$ cat config.mk
export PLATFORM = ihp-sg13g2
export DESIGN_NAME = audio_driver_fifo_if
export DESIGN_NICKNAME = d
export VERILOG_FILES = /design/src/rtl/driver_if_pkg.sv /design/src/rtl/sync_fifo.sv /design/src/rtl/audio_driver_fifo_if.sv
export SDC_FILE = /design/constraint.sdc
export NUM_CORES = 1
export LEC_CHECK = 0
export ABC_CLOCK_PERIOD_IN_PS = 3100
export BUFFER_PORTS_ARGS = -buffer_cell sg13g2_buf_2
export CORE_UTILIZATION = 47
export DETAILED_ROUTE_END_ITERATION = 12
export HOLD_SLACK_MARGIN = 0.1
export PLACE_DENSITY = 0.66
export SYNTH_ARGS = -nofsm -noshare
export SYNTH_HDL_FRONTEND = slang
export SYNTH_SLANG_ARGS = --single-unit
$ cat constraint.sdc
create_clock -name clk -period 3.1 [get_ports clk]
set_input_delay 0.155 -clock clk [delete_from_list [all_inputs] [get_ports clk]]
set_output_delay 0.155 -clock clk [all_outputs]
set_load 0.03 [all_outputs]
$ cat src/rtl/driver_if_pkg.sv
`default_nettype none
// ---------------------------------------------------------------------------
// Module : driver_if_pkg
// Brief  : Register map, bit positions and control type shared by the
//          buffered audio driver interface.
// Rev    : 1.0  initial release
// ---------------------------------------------------------------------------
package driver_if_pkg;

  localparam logic [1:0] REG_DATA   = 2'd0;
  localparam logic [1:0] REG_STATUS = 2'd1;
  localparam logic [1:0] REG_CTRL   = 2'd2;
  localparam logic [1:0] REG_CLEAR  = 2'd3;

  localparam int STAT_EMPTY      = 8;
  localparam int STAT_FULL       = 9;
  localparam int STAT_OVF        = 10;
  localparam int STAT_UNF        = 11;
  localparam int CTRL_IRQ_EN     = 0;
  localparam int CTRL_THRESH_LSB = 8;
  localparam int CLR_OVF         = 0;
  localparam int CLR_UNF         = 1;
  localparam int CLR_PEAK        = 2;

  typedef struct packed {
    logic       irq_en;
    logic [7:0] thresh;
  } ctrl_t;

endpackage
`default_nettype wire

$ cat src/rtl/sync_fifo.sv
`default_nettype none
// ---------------------------------------------------------------------------
// Module : sync_fifo
// Brief  : Single-clock FIFO with level/full/empty, no push-to-pop bypass.
// Rev    : 1.0  initial release
// ---------------------------------------------------------------------------
module sync_fifo #(
  parameter int WIDTH = 28,
  parameter int DEPTH = 16
) (
  input  logic                     clk,
  input  logic                     rst,
  input  logic                     push,
  input  logic                     pop,
  input  logic [WIDTH-1:0]         din,
  output logic [WIDTH-1:0]         dout,
  output logic [$clog2(DEPTH):0]   level,
  output logic                     full,
  output logic                     empty
);

  localparam int c_aw = $clog2(DEPTH);
  localparam int c_lw = c_aw + 1;

  generate
    if ((DEPTH < 2) || (DEPTH > 128) || ((DEPTH & (DEPTH - 1)) != 0)) begin : g_bad_depth
      $error("sync_fifo: DEPTH must be a power of 2 in 2..128");
    end
  endgenerate

  logic [WIDTH-1:0] r_mem [DEPTH];
  logic [c_aw-1:0]  r_wr_ptr;
  logic [c_aw-1:0]  r_rd_ptr;
  logic [c_lw-1:0]  r_level;
  logic             w_do_push;
  logic             w_do_pop;

  assign full      = (r_level == c_lw'(DEPTH));
  assign empty     = (r_level == '0);
  assign level     = r_level;
  assign dout      = r_mem[r_rd_ptr];
  // Pop is judged on the pre-edge level, so a push into an empty FIFO cannot be popped the same cycle.
  assign w_do_push = push && !full;
  assign w_do_pop  = pop && !empty;

  always_ff @(posedge clk) begin
    if (w_do_push) begin
      r_mem[r_wr_ptr] <= din;
    end
  end

  always_ff @(posedge clk) begin
    if (rst) begin
      r_wr_ptr <= '0;
      r_rd_ptr <= '0;
      r_level  <= '0;
    end else begin
      if (w_do_push) r_wr_ptr <= r_wr_ptr + 1'b1;
      if (w_do_pop)  r_rd_ptr <= r_rd_ptr + 1'b1;
      case ({w_do_push, w_do_pop})
        2'b10:   r_level <= r_level + 1'b1;
        2'b01:   r_level <= r_level - 1'b1;
        default: r_level <= r_level;
      endcase
    end
  end

endmodule
`default_nettype wire

$ cat src/rtl/audio_driver_fifo_if.sv
`default_nettype none
// ---------------------------------------------------------------------------
// Module : audio_driver_fifo_if
// Brief  : Buffered audio sample driver: stream into a FIFO, Avalon-MM
//          register access, threshold/overflow irq. Optional peak
//          tracking when DRIVER_IF_PEAK_EN is defined.
// Rev    : 1.0  initial release
// ---------------------------------------------------------------------------
module audio_driver_fifo_if
  import driver_if_pkg::*;
#(
  parameter int DATA_SIZE = 28,
  parameter int DEPTH     = 16
) (
  input  logic                 clk,
  input  logic                 rst,
  input  logic                 chipselect,
  input  logic [1:0]           address,
  input  logic                 read,
  input  logic                 write,
  input  logic [31:0]          write_data,
  output logic [31:0]          read_data,
  input  logic                 src_valid,
  input  logic [DATA_SIZE-1:0] src_data,
  output logic                 src_ready,
  output logic                 irq
);

  localparam int c_lw = $clog2(DEPTH) + 1;

  generate
    if ((DATA_SIZE < 1) || (DATA_SIZE > 32)) begin : g_bad_width
      $error("audio_driver_fifo_if: DATA_SIZE must be in 1..32");
    end
  endgenerate

  ctrl_t                r_ctrl;
  ctrl_t                w_ctrl_next;
  logic                 r_ovf;
  logic                 r_unf;
  logic                 r_irq;
  logic [31:0]          r_read_data;
  logic                 w_ovf_next;
  logic                 w_unf_next;
  logic                 w_rd;
  logic                 w_wr;
  logic                 w_push;
  logic                 w_pop;
  logic                 w_clr_wr;
  logic [DATA_SIZE-1:0] w_head;
  logic [c_lw-1:0]      w_level;
  logic [c_lw-1:0]      w_level_next;
  logic                 w_full;
  logic                 w_empty;
  logic [7:0]           w_thresh_eff;
  logic [31:0]          w_status;
  logic [31:0]          w_ctrl_rd;
  logic [31:0]          w_clear_rd;
  logic [31:0]          w_rd_mux;
  logic                 w_unused;

  assign w_unused  = ^write_data;
  assign w_rd      = chipselect && read;
  assign w_wr      = chipselect && write && !w_rd;
  assign src_ready = !rst && !w_full;
  assign w_push    = src_valid && src_ready;
  assign w_pop     = w_rd && (address == REG_DATA) && !w_empty;
  assign w_clr_wr  = w_wr && (address == REG_CLEAR);
  assign read_data = r_read_data;
  assign irq       = r_irq;

  sync_fifo #(
    .WIDTH (DATA_SIZE),
    .DEPTH (DEPTH)
  ) u_fifo (
    .clk   (clk),
    .rst   (rst),
    .push  (w_push),
    .pop   (w_pop),
    .din   (src_data),
    .dout  (w_head),
    .level (w_level),
    .full  (w_full),
    .empty (w_empty)
  );

  always_comb begin
    w_level_next = w_level;
    if (w_push && !w_pop) w_level_next = w_level + 1'b1;
    if (!w_push && w_pop) w_level_next = w_level - 1'b1;
  end

  // Set terms sit outside the clear mask so a same-cycle set survives a clear.
  assign w_ovf_next = (src_valid && !src_ready && !rst) ||
                      (r_ovf && !(w_clr_wr && write_data[CLR_OVF]));
  assign w_unf_next = (w_rd && (address == REG_DATA) && w_empty) ||
                      (r_unf && !(w_clr_wr && write_data[CLR_UNF]));

  always_comb begin
    w_ctrl_next = r_ctrl;
    if (w_wr && (address == REG_CTRL)) begin
      w_ctrl_next.irq_en = write_data[CTRL_IRQ_EN];
      w_ctrl_next.thresh = write_data[CTRL_THRESH_LSB +: 8];
    end
  end

  assign w_thresh_eff = (w_ctrl_next.thresh == 8'd0) ? 8'd1 : w_ctrl_next.thresh;

`ifdef DRIVER_IF_PEAK_EN
  logic [DATA_SIZE-1:0] r_peak;
  logic [DATA_SIZE-1:0] w_peak_next;
  logic [DATA_SIZE-1:0] w_abs;

  // Two's-complement magnitude; the most-negative code maps to 2^(DATA_SIZE-1) unsigned.
  assign w_abs = src_data[DATA_SIZE-1] ? (~src_data + DATA_SIZE'(1)) : src_data;

  always_comb begin
    w_peak_next = r_peak;
    if (w_clr_wr && write_data[CLR_PEAK]) begin
      w_peak_next = w_push ? w_abs : '0;
    end else if (w_push && (w_abs > r_peak)) begin
      w_peak_next = w_abs;
    end
  end

  always_ff @(posedge clk) begin
    if (rst) r_peak <= '0;
    else     r_peak <= w_peak_next;
  end

  assign w_clear_rd = 32'(r_peak);
`else
  assign w_clear_rd = 32'd0;
`endif

  always_comb begin
    w_status                  = '0;
    w_status[7:0]             = 8'(w_level);
    w_status[STAT_EMPTY]      = w_empty;
    w_status[STAT_FULL]       = w_full;
    w_status[STAT_OVF]        = r_ovf;
    w_status[STAT_UNF]        = r_unf;
    w_ctrl_rd                 = '0;
    w_ctrl_rd[CTRL_IRQ_EN]    = r_ctrl.irq_en;
    w_ctrl_rd[CTRL_THRESH_LSB +: 8] = r_ctrl.thresh;
    w_rd_mux                  = '0;
    case (address)
      REG_DATA:   w_rd_mux = w_empty ? 32'd0 : 32'(w_head);
      REG_STATUS: w_rd_mux = w_status;
      REG_CTRL:   w_rd_mux = w_ctrl_rd;
      REG_CLEAR:  w_rd_mux = w_clear_rd;
      default:    w_rd_mux = '0;
    endcase
  end

  always_ff @(posedge clk) begin
    if (rst) begin
      r_ctrl.irq_en <= 1'b0;
      r_ctrl.thresh <= 8'(DEPTH / 2);
      r_ovf         <= 1'b0;
      r_unf         <= 1'b0;
      r_irq         <= 1'b0;
      r_read_data   <= '0;
    end else begin
      r_ctrl <= w_ctrl_next;
      r_ovf  <= w_ovf_next;
      r_unf  <= w_unf_next;
      r_irq  <= w_ctrl_next.irq_en &&
                ((8'(w_level_next) >= w_thresh_eff) || w_ovf_next);
      if (w_rd) r_read_data <= w_rd_mux;
    end
  end

endmodule
`default_nettype wire
### After elaboration in Yosys (flattened, before gate mapping)

Memories as Yosys holds them, arrays and structs flattened. A register that Yosys moved wholly into a read port is not among the register bits.
Index checks and enable logic that the tools add are counted.

| word-level totals | value |
|---|---|
| output and inout port bits | 34 |
| flip-flop bits (word level) | 57 |
| input port bits | 68 |
| memories | 1 |
| RAM bits | 448 |
| logic and storage cells | 69 |

| cells by class | value |
|---|---|
| multiplexer cells | 11 |
| add/subtract/negate cells | 4 |
| eq/ne operators | 6 |
| magnitude comparators | 1 |
| reduce and logical (&&, ||, !) cells | 37 |

Memories:

| memory | depth | bits a word | read ports | clocked after Yosys merged registers in | write ports | line | text |
|---|---|---|---|---|---|---|---|
| u_fifo.r_mem | 16 | 28 | 1 | 1 | 1 | sync_fifo.sv:31 | `logic [WIDTH-1:0] r_mem [DEPTH];` |

Operators by type and width:

| operator | number |
|---|---|
| case mux 32 bit (4 select lines) | 1 |
| 2-to-1 mux 28 bit | 1 |
| logical AND 1 bit | 21 |
| 2-to-1 mux 5 bit | 2 |
| case mux 5 bit (2 select lines) | 1 |
| logical NOT 1 bit | 9 |
| 2-to-1 mux 9 bit | 1 |
| adder 4 x 1 -> 4 bit (second input constant) | 2 |
| >= comparator 5 x 8 -> 1 bit | 1 |
| logical NOT 8 bit | 1 |
| 2-to-1 mux 4 bit | 2 |
| 2-to-1 mux 8 bit | 1 |
| equality test 2 bit (second input constant) | 3 |
| adder 5 x 1 -> 5 bit (second input constant) | 1 |
| equality test 5 bit (second input constant) | 1 |
| logical NOT 5 bit | 1 |
| subtractor 5 x 1 -> 5 bit (second input constant) | 1 |
| equality test 2 x 1 -> 1 bit (second input constant) | 2 |
| logical OR 1 bit | 3 |
| logical NOT 2 bit | 1 |
| 2-to-1 mux 1 bit | 2 |
| nonzero test 2 bit | 1 |

### Depth between registers and ports, before layout

Gate-level depths: netlist of the first run.

| depth | value |
|---|---|
| depth after elaboration | 10 |
| depth in mapped cells | 12 |
| depth with buffers taken out | 9 |

### Modules after synthesis

Synthesis of the first run repeated with hierarchy kept, for this count alone.

| unflattened totals | value |
|---|---|
| cells, all modules | 1621 |
| area, all modules | 44064.9 um^2 |

By module, submodules not included:

| module | area each (um^2) | cells an instance | seq. area each (um^2) | times used |
|---|---|---|---|---|
| sync_fifo | 40159.6 | 1374 | 22779.8 | 1 |
| audio_driver_fifo_if | 3905.3 | 247 | 1959.6 | 1 |

### Least setup slack after synthesis of the first run

OpenSTA, ideal clock, no wires.

| path | value |
|---|---|
| kind | input to register |
| start point | input address[1] |
| end point | register r_irq, in the netlist irq |
| data required time | 2.972 ns |
| setup time | 0.128 ns |
| slack | 1.550 ns |
| stages | 12 |
| buffers on the path | 3 |
| data arrival time | 1.422 ns |
| cells stage by stage | buf_8 -> nand2_2 -> nor4_1 -> buf_2 -> mux2_1 -> buf_1 -> or3_1 -> a21o_1 -> a221oi_1 -> o21ai_1 -> or4_1 -> o21ai_1 |

| between the ends | value |
|---|---|
| longest elaborated chain between the ends | 10 |
| elaborated cells on any way between the ends | 22 |
| classes of those cells | order compare (1); eq/ne (2); mux (4); reduce/logical (15) |

Ends and longest elaborated chain:

| element | line | text |
|---|---|---|
| start, declared | audio_driver_fifo_if.sv:18 | `input logic [1:0] address,` |
| branches (longest 9 deep; another with >= comparator 5 x 8 -> 1 bit) | -- |  |
| logical AND 1 bit * | audio_driver_fifo_if.sv:168 | `r_irq <= w_ctrl_next.irq_en &&` |
| end signal, assigned | audio_driver_fifo_if.sv:168 |  |
| end, declared | audio_driver_fifo_if.sv:41 | `logic r_irq;` |

Mark *: on every way between the ends.
A chain may end at the register's enable or synchronous reset.

### Worst setup path in the final report of the first run

| path | value |
|---|---|
| start point | register u_fifo.r_level[2], in the netlist u_fifo.level[2] |
| end point | memory u_fifo.r_mem[11][27] |

| between the ends | value |
|---|---|
| longest elaborated chain between the ends | 7 |

Ends and longest elaborated chain:

| element | line | text |
|---|---|---|
| start, declared | sync_fifo.sv:34 | `logic [c_lw-1:0] r_level;` |
| start signal, assigned | sync_fifo.sv:61 | `2'b10: r_level <= r_level + 1'b1;` |
| start signal, assigned | sync_fifo.sv:62 | `2'b01: r_level <= r_level - 1'b1;` |
| start signal, assigned | sync_fifo.sv:63 | `default: r_level <= r_level;` |
| equality test 5 bit * | sync_fifo.sv:38 | `assign full = (r_level == c_lw'(DEPTH));` |
| logical NOT 1 bit * | sync_fifo.sv:43, audio_driver_fifo_if.sv:65 |  |
| logical AND 1 bit | audio_driver_fifo_if.sv:65 | `assign src_ready = !rst && !w_full;` |
| logical AND 1 bit | audio_driver_fifo_if.sv:66 | `assign w_push = src_valid && src_ready;` |
| logical AND 1 bit * | sync_fifo.sv:43 | `assign w_do_push = push && !full;` |
| 2-to-1 mux 1 bit * | sync_fifo.sv:47 | `if (w_do_push) begin` |
| 2-to-1 mux 1 bit (not written as such) * | sync_fifo.sv:48 | `r_mem[r_wr_ptr] <= din;` |
| end, declared | sync_fifo.sv:31 |  |

Mark *: on every way between the ends. The rest lies on a longest branch, timed or not.

==> metrics.yaml, run 1 <==
sta:
  worst_pin_slew_ns: 0.671
  finalHoldViolations: 0
  relSlewSlack_pct: 73.2
  final-setup-viol-count: 0
  tns_ns: 0
  fmaxAchievable_mhz: 459
  drv_fanout: 1
  fin_crit_ns: 2.18
  fin_crit_sh_pct: 70.3
  skew_ns: 0.00928
  rsz0062_at_grt: "false"
  slew_violations: 0
  timing.hold.ws_ns: 0.175
die:
  die_area_mm2: 0.114
  floorplan.tapcells: 0
  fp.dieW_um: 337
  coreArea_mm2: 0.0900
  dieHeight_um: 337
  rows: 79
  initial_core_util_pct: 47.6
  io_pins: 102
routing:
  drt.antenna.violating_nets: 0
  num_vias: 13400
  viasPerCell: 6.01
  metal2_length_um: 40300
  finalWirelength_um: 75700
  dr.pass1.iters: 4
  drc: 0
  metal3_length_um: 34600
  avgRoutedWirePerCell_um: 33.9
  metal4_length_um: 888
  drtIter0Drc: 528
setup_path:
  cpMaxStageDelayCell: "buf_1"
  critPathMaxFanout: 8
  crit-reg2reg-launch: "u_fifo.level[2]"
  critPathLaunchType: "register"
  path_cells: "or3_1 -> nor3_2 -> nor2_1 -> nand3_1 -> inv_2 -> nand2_1 -> buf_1 -> buf_1 -> mux2_1"
  ff2ff_path_depth: 9
  end_kind: "register"
  critPathMaxStageDelay_ns: 0.34
  cp_data_arrival_time_ns: 2.38
  cpMostUsedCell: "buf_1"
  crit_start: "u_fifo.level[2]"
  r2r_end: "u_fifo.r_mem[11][27]"
  ff2ff_setup_slack_ns: 0.92
  worst_ep_required_time_ns: 3.30
  critPathKind: "reg2reg"
  endpoint: "u_fifo.r_mem[11][27]"
status:
  outcome: "finished, violations left"
  violations: "max-fanout violations"
placed_design:
  numPortBuffers: 75
  dp_cells: 2111
  hpwl_um: 55000
  gp_congestion: 0.444
global_route:
  grt_pass1_vias: 14800
  gr-total-overflow: 0
  grt_max_degree: 17
  grt_pass1_wl_um: 114000
  antenna_found_initial: 0
  grt_usage_pct: 8.73
pwr:
  p_per_area_mw_per_mm2: 313
  p_switching_mw: 2.37
  finalPower_mw: 15.9
  swShare_pct: 14.9
  vdd_drop_max_uv: 4290
  internal_power_mw: 13.5
  p_clk_share_pct: 36.3
  combPwrFrac_pct: 4.7
  p_leak_nw: 2810
  pwr-share-seq_pct: 59.0
finish:
  num-nets-final: 2301
  drive_gt1_share_pct: 8.37
  n_antenna_cell: 0
  syn2layout_area_growth_pct: 18.3
  finalNonFillerCells: 2233
clock_network:
  path_clk_slew_ns: 0.02
  clk_latency_ns: 0.32
  numCtsBuffers: 81
  cts.htree.levels: 4
  cts_root_buf: "buf_16"
  cts_max_path_buffers: 3
  cts_tree: "built"
  cts.sinks: 505
synth:
  synth_top_area_share_pct: 57.7
  syn_inst: 1523
  synth_seq_cells: 505
  synthTopCellsByArea: "dfrbpq_1 (58%), mux2_1 (19%), mux4_1 (12%)"
  synth_top_area_cell: "dfrbpq_1"
  ys_seq_area_share_pct: 57.7
  syn-cell-area_mm2: 0.0429
  yosysUniqueCellTypes: 39
  synth_warnings: 1
  ys.flop_type: "dfrbpq_1"
  synth_area_per_cell_um2: 28.2
hold_path:
  hp-class: "in2reg"
run:
  drv_cap: 0
## what timing repair did
item	in CTS	in global routing
resized for setup	0	0
endpoints found under the hold margin	88	0
hold buffers	39	0
endpoints found under the setup margin	0	0
setup buffers	0	0
## Yosys cell counts, types with 9 or more instances
cell type	number
buf_1	94
buf_8	39
mux2_1	457
dfrbpq_1	505
nand2b_1	11
nor2_1	51
a22oi_1	23
a221oi_1	14
a21oi_1	17
mux4_1	139
o21ai_1	9
nor3_1	16
buf_2	26
nand2_1	24
buf_4	19
nand3_1	11
## worst max-delay path: cells and delay by family, from the launching register on
kind / cells / cell delay (ns)
and+or+nand+nor: 5 / 0.92
buffers and inverters: 3 / 0.65
DFF: 1 / 0.24
muxes: 1 / 0.24
## worst min path at each step
stage | start | endpoint | slack [ns] | cells after the start
CTS | read | read_data[9] | 0.11 | 5
global route | address[0] | read_data[8] | 0.13 | 4
finish | address[0] | read_data[8] | 0.17 | 4
detailed placement | read_data[0] | read_data[0] | 0.30 | 2
global placement | r_unf | r_unf | 0.30 | 2
floorplan | write_data[8] | r_ctrl[0] | 0.26 | 2
## kinds of logic (layout without fill, tap and decap cells)
| kind of cell | Yosys count | after routing | synth area share, % |
|---|---|---|---|
| mux | 597 | 597 | 31.7 |
| flops | 505 | 505 | 57.7 |
| compound gates | 67 | 67 | 1.73 |
| other cells | 2 | 509 | 0.0339 |
| xor+xnor | 10 | 10 | 0.339 |
| buf+inv | 188 | 391 | 5.34 |
| simple gates | 154 | 154 | 3.13 |
## stage by stage
stage | instance area, µm² | utilization (%) | worst slack (ns)
global placement | 46400 | 51.5 | 0.982
finish | 50700 | 56.4 | 0.920
floorplan | 46600 | - | 1.55
detailed placement | 46400 | 51.5 | 0.912
global route | 50700 | 56.4 | 0.764
CTS | 50700 | 56.4 | 0.877
## registers in the layout (all words and copies together) (netlist names), named ones only
| register | flops |
|---|---|
| irq | 1 |
| r_ctrl | 9 |
| r_ovf | 1 |
| r_unf | 1 |
| read_data | 28 |
| u_fifo.level | 5 |
| u_fifo.r_mem | 448 |
| u_fifo.r_rd_ptr | 4 |
| u_fifo.r_wr_ptr | 4 |
## layout by cell type, fill, tap and decap left out, types with 8 or more instances in the layout
master	count
a22oi_1	23
buf_1	171
o21ai_1	9
nand2_1	24
tiehi	505
buf_2	91
mux2_1	457
a21oi_1	17
a221oi_1	14
dlygate4sd3_1	39
dfrbpq_1	505
buf_16	82
nor3_1	16
nor2_1	51
mux4_1	139
nand3_1	11
nand2b_1	11
nor2b_1	8
## routing by layer
metal   GRT usage, %  up-vias  part of all wire [%]
Metal1             -     7048                     -
Metal2          20.9     6249                    53
Metal3          14.5      128                    46
Metal4        0.0634        0                   1.2
Metal5             0        -                     0
## power groups by stage
stage          clock [mW]  sequential [mW]  combinational [mW]
2_1_floorplan           0             9.41               0.563
3_3_place_gp            0             9.44               0.704
3_5_place_dp            0             9.45               0.714
4_1_cts              5.83             9.38               0.751
5_1_grt              6.06             9.40               0.824
6_report             5.77             9.38               0.750
## cell type report
type                    instances  area [µm²]
clock buffers                  82        3720
repair buffers                301        2700
tie cells                     509        3690
multi-input cells             828       15800
inverters                       7        39.9
fillers                      4384       39300
flip-flops and latches        505       24700
clock inverters                 1        5.44
(Power assumes the default switching activity.)
==> run 2, diff against run 1 <==
ABC_AREA = 1   (was unset)
ABC_CLOCK_PERIOD_IN_PS = 2200   (was 3100)
clock period = 2.2 ns   (was 3.1 ns; I/O delays follow)
==> run 2 against run 1 <==
Effect of this change:
- non-clock buffer count grew 171
- largest cell class unchanged
- sequential share of layout area shrank 2.3 points
- the flow still finishes with violations (max-fanout violations)
- routed wire length grew 23%
- setup slack lost 0.73 ns
- synthesized cell count grew 86%
- critical endpoint is now u_fifo.r_mem[9][12]
- critical path type is now in2reg
- sequential cell count is the same
- clock power grew 41%
==> metrics.yaml, run 2 <==
status:
  outcome: "finished, violations left"  # unchanged
  violations: "max-fanout violations"  # unchanged
synth:
  ys_seq_area_share_pct: 56.3  # was 57.7%
  synth_warnings: 1  # unchanged
  synth_top_area_cell: "dfrbpq_1"  # unchanged
  syn_inst: 2832  # was 1,523
  yosys-top-cells-count: "o21ai_1 (513), dfrbpq_1 (505), a21oi_1 (453)"  # was dfrbpq_1 (505), mux2_1 (457), mux4_1 (139)
  synth_most_common_cell: "o21ai_1"  # was dfrbpq_1
  syn-cell-area_mm2: 0.0439  # was 0.0429 mm²
  synthTopCellsByArea: "dfrbpq_1 (56%), o21ai_1 (11%), a21oi_1 (9.4%)"  # was dfrbpq_1 (58%), mux2_1 (19%), mux4_1 (12%)
  synth_area_per_cell_um2: 15.5  # was 28.2 µm²
  synth_seq_cells: 505  # unchanged
  synth_top_area_share_pct: 56.3  # was 57.7%
  yosysUniqueCellTypes: 28  # was 39
  ys.flop_type: "dfrbpq_1"  # unchanged
clock_network:
  cts_tree: "built"  # unchanged
  cts_setup_buffers: 0  # unchanged
  cts.htree.levels: 4  # unchanged
  cts.sinks: 505  # unchanged
  numCtsBuffers: 81  # unchanged
  cts_max_path_buffers: 3  # unchanged
  hold_buffers: 42  # was 39
  path_clk_slew_ns: 0.02  # about the same
  cts_root_buf: "buf_16"  # unchanged
  clk_latency_ns: 0.32  # about the same
  ctsResizeCount: 0  # unchanged
sta:
  rsz0062_at_grt: "false"  # unchanged
  worst_pin_slew_ns: 0.617  # was 0.671 ns
  timing.hold.ws_ns: 0.182  # was 0.175 ns
  tns_ns: 0  # unchanged
  relSlewSlack_pct: 75.4  # was 73.2%
  fin_crit_sh_pct: 91.6
  slew_violations: 0  # unchanged
  drv_fanout: 1  # unchanged
  worst_slack_ns: 0.185  # was 0.920 ns
  fmaxAchievable_mhz: 496
  finalHoldViolations: 0  # unchanged
  final-setup-viol-count: 0  # unchanged
  skew_ns: 0.00695  # was 0.00928 ns
  fin_crit_ns: 2.01
global_route:
  gr-total-overflow: 0  # unchanged
  grt_usage_pct: 10.3  # was 8.73%
  grt_pass1_wl_um: 142000  # was 114,000 µm
  grt_pass1_vias: 20800  # was 14,800
  antenna_found_initial: 0  # unchanged
  grt_max_degree: 17  # unchanged
pwr:
  p_leak_nw: 2730  # was 2810 nW
  finalPower_mw: 22.0  # was 15.9 mW
  p_per_area_mw_per_mm2: 414  # was 313 mW/mm²
  vdd_drop_max_uv: 8080  # was 4290 µV
finish:
  regMostFlops: "u_fifo.r_mem"  # unchanged
  n_antenna_cell: 0  # unchanged
  drive_gt1_share_pct: 6.48  # was 8.37%
  fill_cells: 4972  # was 4,384
  final_cell_mix: "o21ai_1 (513), dfrbpq_1 (505), tiehi (505)"  # was dfrbpq_1 (505), tiehi (505), mux2_1 (457)
  syn2layout_area_growth_pct: 21.1  # was 18.3%
  largest_register_ffs: 448  # unchanged
  mostFrequentLayoutCell: "o21ai_1"
  num-nets-final: 3695  # was 2,301
setup_path:
  path_cells: "dlygate4sd3_1 -> buf_2 -> nor2b_1 -> nand2_1 -> nor2_2 -> nand2_2 -> nor2b_1 -> buf_4 -> buf_2 -> nor2_1 -> a21oi_1"  # was or3_1 -> nor3_2 -> nor2_1 -> nand3_1 -> inv_2 -> nand2_1 -> buf_1 -> buf_1 -> mux2_1
  cp_data_arrival_time_ns: 2.20  # was 2.38 ns
  crit_buf_inv: 4  # was 3
  path_delay_family: "simple AND/OR/NAND/NOR gates"  # unchanged
  end_kind: "register"  # unchanged
  cpMaxStageDelayCell: "nor2b_1"  # was buf_1
  worst_ep_required_time_ns: 2.39  # was 3.30 ns
  critPathMaxStageDelay_ns: 0.49  # was 0.34 ns
  critPathKind: "in2reg"  # was reg2reg
  critPathLaunchType: "input port"  # was register
  ff2ff_setup_slack_ns: 0.21  # was 0.92 ns
  critPathMaxFanout: 8  # unchanged
die:
  initial_core_util_pct: 47.6  # about the same
  coreArea_mm2: 0.0923  # was 0.0900 mm²
  dieHeight_um: 341  # was 337 µm
  rows: 80  # was 79
  die_area_mm2: 0.116  # was 0.114 mm²
  floorplan.tapcells: 0  # unchanged
  io_pins: 102  # unchanged
  fp.dieW_um: 341  # was 337 µm
run:
  drv_cap: 0  # unchanged
routing:
  drtIter0Drc: 1066  # was 528
  drt.antenna.violating_nets: 0  # unchanged
  viasPerCell: 5.78  # was 6.01
  num_vias: 21000  # was 13,400
  finalWirelength_um: 93200  # was 75,700 µm
  dr.pass1.iters: 7  # was 4
  drc: 0  # unchanged
  avgRoutedWirePerCell_um: 25.7  # was 33.9 µm
placed_design:
  hpwl_um: 70400  # was 55,000 µm
  place_ws_ns: 0.269  # was 0.912 ns
  gp_congestion: 0.462  # was 0.444
  numPortBuffers: 75  # unchanged
hold_path:
  hp-class: "in2reg"  # unchanged
[run 2: cells by family (layout without fill, tap and decap cells)]
family,Yosys count,after routing,share of synthesized area (%)
compound gates,989,989,20.7
simple gates,811,811,14.5
xor+xnor,3,3,0.0991
other cells,2,509,0.0330
flops,505,505,56.3
buf+inv,522,810,8.44
[run 2: layout make-up]
type | instances | area [µm²] | area share [%]
flip-flops and latches | 505 | 24700 | 46.5
multi-input cells | 1803 | 15500 | 29.1
repair buffers | 472 | 4170 | 7.83
clock buffers | 82 | 3720 | 6.99
tie cells | 509 | 3690 | 6.94
inverters | 255 | 1400 | 2.63
clock inverters | 1 | 5.44 | 0.0102
[run 2: per-layer routing]
| metal | track usage [%] | wire (µm) | vias up |
|---|---|---|---|
| Metal4 | 0.531 | 4130 | 6 |
| Metal1 | - | - | 10800 |
| Metal5 | 0 | 15 | - |
| Metal3 | 16.2 | 39800 | 540 |
| Metal2 | 25.5 | 49300 | 9602 |
[run 2: power by group]
part	switching, mW	internal (mW)	total, mW
clock	2.74	5.41	8.16
combinational	0.681	0.372	1.05
sequential	0.119	12.7	12.8
total	3.54	18.5	22.0
[run 2: final timing paths]
check / startpoint / to / cells after the start
setup / recovery: rst / u_fifo.r_mem[9][12] / 11
hold / removal: write / r_ctrl[6] / 6
setup reg to reg: u_fifo.level[0] / u_fifo.r_mem[9][12] / 10
hold reg to reg: u_fifo.r_rd_ptr[3] / u_fifo.r_rd_ptr[3] / 1
[run 2: stage by stage]
| step | utilization [%] | instance area [µm²] | instances |
|---|---|---|---|
| after floorplan | - | 47600 | 3339 |
| after global placement | 52.9 | 48800 | 3502 |
| after detailed placement | 52.9 | 48800 | 3502 |
| after CTS | 57.6 | 53200 | 3627 |
| after global routing | 57.6 | 53200 | 3627 |
| final | 57.6 | 53200 | 3627 |
[run 2: worst min-delay path, cell delays in order]
cell,delay [ns]
buf_2,0.06
nand2_1,0.04
nor2b_2,0.06
nand3_1,0.04
nand2_1,0.07
nor2_1,0.05
==> run 3, diff against run 2 <==
CORE_MARGIN = 20   (was unset)
==> run 3 against run 2 <==
Effect of this change:
- the run still ends with max-fanout violations unresolved
- setup slack better by 0.12 ns
- clock skew about the same
- hold slack worse by 0.018 ns
- combinational power about the same
- total power about the same
- non-clock buffer count up 18
- die area up 3.0%
- largest power group unchanged
==> metrics.yaml, run 3 (synthesis results as in run 2) <==
clock_network:
  ctsResizeCount: 0  # unchanged
  cts_tree: "built"  # unchanged
  numCtsBuffers: 81  # unchanged
  cts.sinks: 505  # unchanged
  path_clk_slew_ns: 0.02  # about the same
  cts_max_path_buffers: 3  # unchanged
  cts_setup_buffers: 0  # unchanged
  cts_root_buf: "buf_16"  # unchanged
  clk_latency_ns: 0.32  # about the same
  cts.htree.levels: 4  # unchanged
  hold_buffers: 40  # was 42
setup_path:
  cpMaxStageDelayCell: "dlygate4sd3_1"  # was nor2b_1
  worst_ep_required_time_ns: 2.38  # was 2.39 ns
  crit-reg2reg-launch: "u_fifo.level[0]"  # unchanged
  end_kind: "register"  # unchanged
  critPathMaxFanout: 8  # unchanged
  critPathKind: "in2reg"  # unchanged
  path_cells: "dlygate4sd3_1 -> buf_2 -> nor2b_1 -> nand2_1 -> nor2_2 -> nand2_2 -> nor2_1 -> buf_2 -> buf_1 -> nand2_1 -> o21ai_1"  # was dlygate4sd3_1 -> buf_2 -> nor2b_1 -> nand2_1 -> nor2_2 -> nand2_2 -> nor2b_1 -> buf_4 -> buf_2 -> nor2_1 -> a21oi_1
  crit_start: "rst"  # unchanged
  critPathLaunchType: "input port"  # unchanged
  critPathMaxStageDelay_ns: 0.36  # was 0.49 ns
  cp_data_arrival_time_ns: 2.08  # was 2.20 ns
sta:
  rsz0062_at_grt: "false"  # unchanged
  fin_crit_sh_pct: 86.3  # was 91.6%
  tns_ns: 0  # unchanged
  finalHoldViolations: 0  # unchanged
  skew_ns: 0.00733  # was 0.00695 ns
  drv_fanout: 1  # unchanged
  slew_violations: 0  # unchanged
  worst_pin_slew_ns: 0.435  # was 0.617 ns
  relSlewSlack_pct: 82.7  # was 75.4%
  final-setup-viol-count: 0  # unchanged
  timing.hold.ws_ns: 0.165  # was 0.182 ns
  fmaxAchievable_mhz: 527  # was 496 MHz
  fin_crit_ns: 1.90  # was 2.01 ns
routing:
  avgRoutedWirePerCell_um: 26.2  # was 25.7 µm
  finalWirelength_um: 95700  # was 93,200 µm
  drt.antenna.violating_nets: 0  # unchanged
  drtIter0Drc: 1224  # was 1,066
  metal4_length_um: 3930  # was 4130 µm
  drc: 0  # unchanged
  metal3_length_um: 39900  # was 39,800 µm
  num_vias: 21200  # was 21,000
  metal2_length_um: 51900  # was 49,300 µm
  dr.pass1.iters: 4  # was 7
  viasPerCell: 5.81  # was 5.78
die:
  io_pins: 102  # unchanged
  fp.dieW_um: 346  # was 341 µm
  coreArea_mm2: 0.0923  # unchanged
  initial_core_util_pct: 47.6  # unchanged
  dieHeight_um: 346  # was 341 µm
  die_area_mm2: 0.120  # was 0.116 mm²
  floorplan.tapcells: 0  # unchanged
  rows: 80  # unchanged
finish:
  drive_gt1_share_pct: 6.75  # was 6.48%
  regMostFlops: "u_fifo.r_mem"  # unchanged
  finalNonFillerCells: 3645  # was 3,627
  syn2layout_area_growth_pct: 21.5  # was 21.1%
  mostFrequentLayoutCell: "o21ai_1"  # unchanged
  final_cell_mix: "o21ai_1 (513), dfrbpq_1 (505), tiehi (505)"  # unchanged
  num-nets-final: 3713  # was 3,695
  largest_register_ffs: 448  # unchanged
  fill_cells: 4986  # was 4,972
  n_antenna_cell: 0  # unchanged
pwr:
  combPwrFrac_pct: 4.8  # about the same
  p_per_area_mw_per_mm2: 413  # was 414 mW/mm²
  internal_power_mw: 18.5  # about the same
  p_switching_mw: 3.55  # was 3.54 mW
  p_leak_nw: 2720  # was 2730 nW
  p_clk_share_pct: 37.0  # about the same
  pwr-share-seq_pct: 58.2  # about the same
  swShare_pct: 16.1  # about the same
  vdd_drop_max_uv: 8110  # was 8080 µV
status:
  outcome: "finished, violations left"  # unchanged
  violations: "max-fanout violations"  # unchanged
placed_design:
  hpwl_um: 72200  # was 70,400 µm
  dp_cells: 3522  # was 3,502
  gp_congestion: 0.489  # was 0.462
  numPortBuffers: 75  # unchanged
global_route:
  grt_max_degree: 17  # unchanged
  gr-total-overflow: 0  # unchanged
  grt_usage_pct: 10.2  # was 10.3%
  grt_pass1_vias: 20900  # was 20,800
  grt_pass1_wl_um: 146000  # was 142,000 µm
  antenna_found_initial: 0  # unchanged
hold_path:
  min_from: "address[0]"  # was write
  hp-class: "in2reg"  # unchanged
run:
  drv_cap: 0  # unchanged
-- run 3: cell types whose count changed in the layout (fill, tap and decap cells not counted) --
cell / delta
dlygate4sd3_1: -2
buf_4: -3
buf_1: +9
buf_8: +4
buf_2: +10
-- run 3: power groups by stage --
stage          clock, mW  combinational [mW]  sequential (mW)
2_1_floorplan          0               0.725             12.9
3_3_place_gp           0               0.961             12.9
3_5_place_dp           0               0.989             12.9
4_1_cts             8.22                1.04             12.8
5_1_grt             8.56                1.20             12.8
6_report            8.16                1.06             12.8
-- run 3: routing by layer --
| metal | GRT usage (%) | part of all wire [%] | vias to the layer above |
|---|---|---|---|
| Metal1 | - | - | 10900 |
| Metal2 | 26.1 | 54 | 9753 |
| Metal3 | 15.5 | 42 | 541 |
| Metal4 | 0.442 | 4.1 | 0 |
| Metal5 | 0 | 0 | - |
-- run 3: stage by stage --
step	utilization [%]	setup slack [ns]	power (mW)	cell area [µm²]
6_report	57.8	0.302	22.1	53400
4_1_cts	57.8	0.293	22.1	53400
3_5_place_dp	53.1	0.307	13.9	49000
5_1_grt	57.8	0.109	22.6	53400
3_3_place_gp	53.1	0.358	13.9	49000
2_1_floorplan	-	0.822	13.6	47600
-- run 3: worst paths after layout --
check	depth (start not counted)	slack, ns	endpoint
hold / removal	4	0.16	read_data[12]
hold reg to reg	1	0.29	register
setup / recovery	11	0.30	u_fifo.r_mem[15][14]
setup reg to reg	10	0.32	u_fifo.r_mem[14][13]
-- run 3: critical path: cells and delay by family --
| kind | cells | cell delay (ns) |
|---|---|---|
| AND/OR/NAND/NOR | 6 | 0.98 |
| buffers and inverters | 4 | 0.94 |
| AO/OA/AOI/OAI | 1 | 0.05 |
-- run 3: layout make-up --
cell class / instances / area (µm²) / share of cell area, %
sequential: 505 / 24700 / 46.3
multi-input combinational: 1803 / 15500 / 29.0
timing repair buffer: 490 / 4340 / 8.13
clock buffer: 82 / 3720 / 6.97
tie: 509 / 3690 / 6.92
inverter: 255 / 1400 / 2.62
clock inverter: 1 / 5.44 / 0.0102
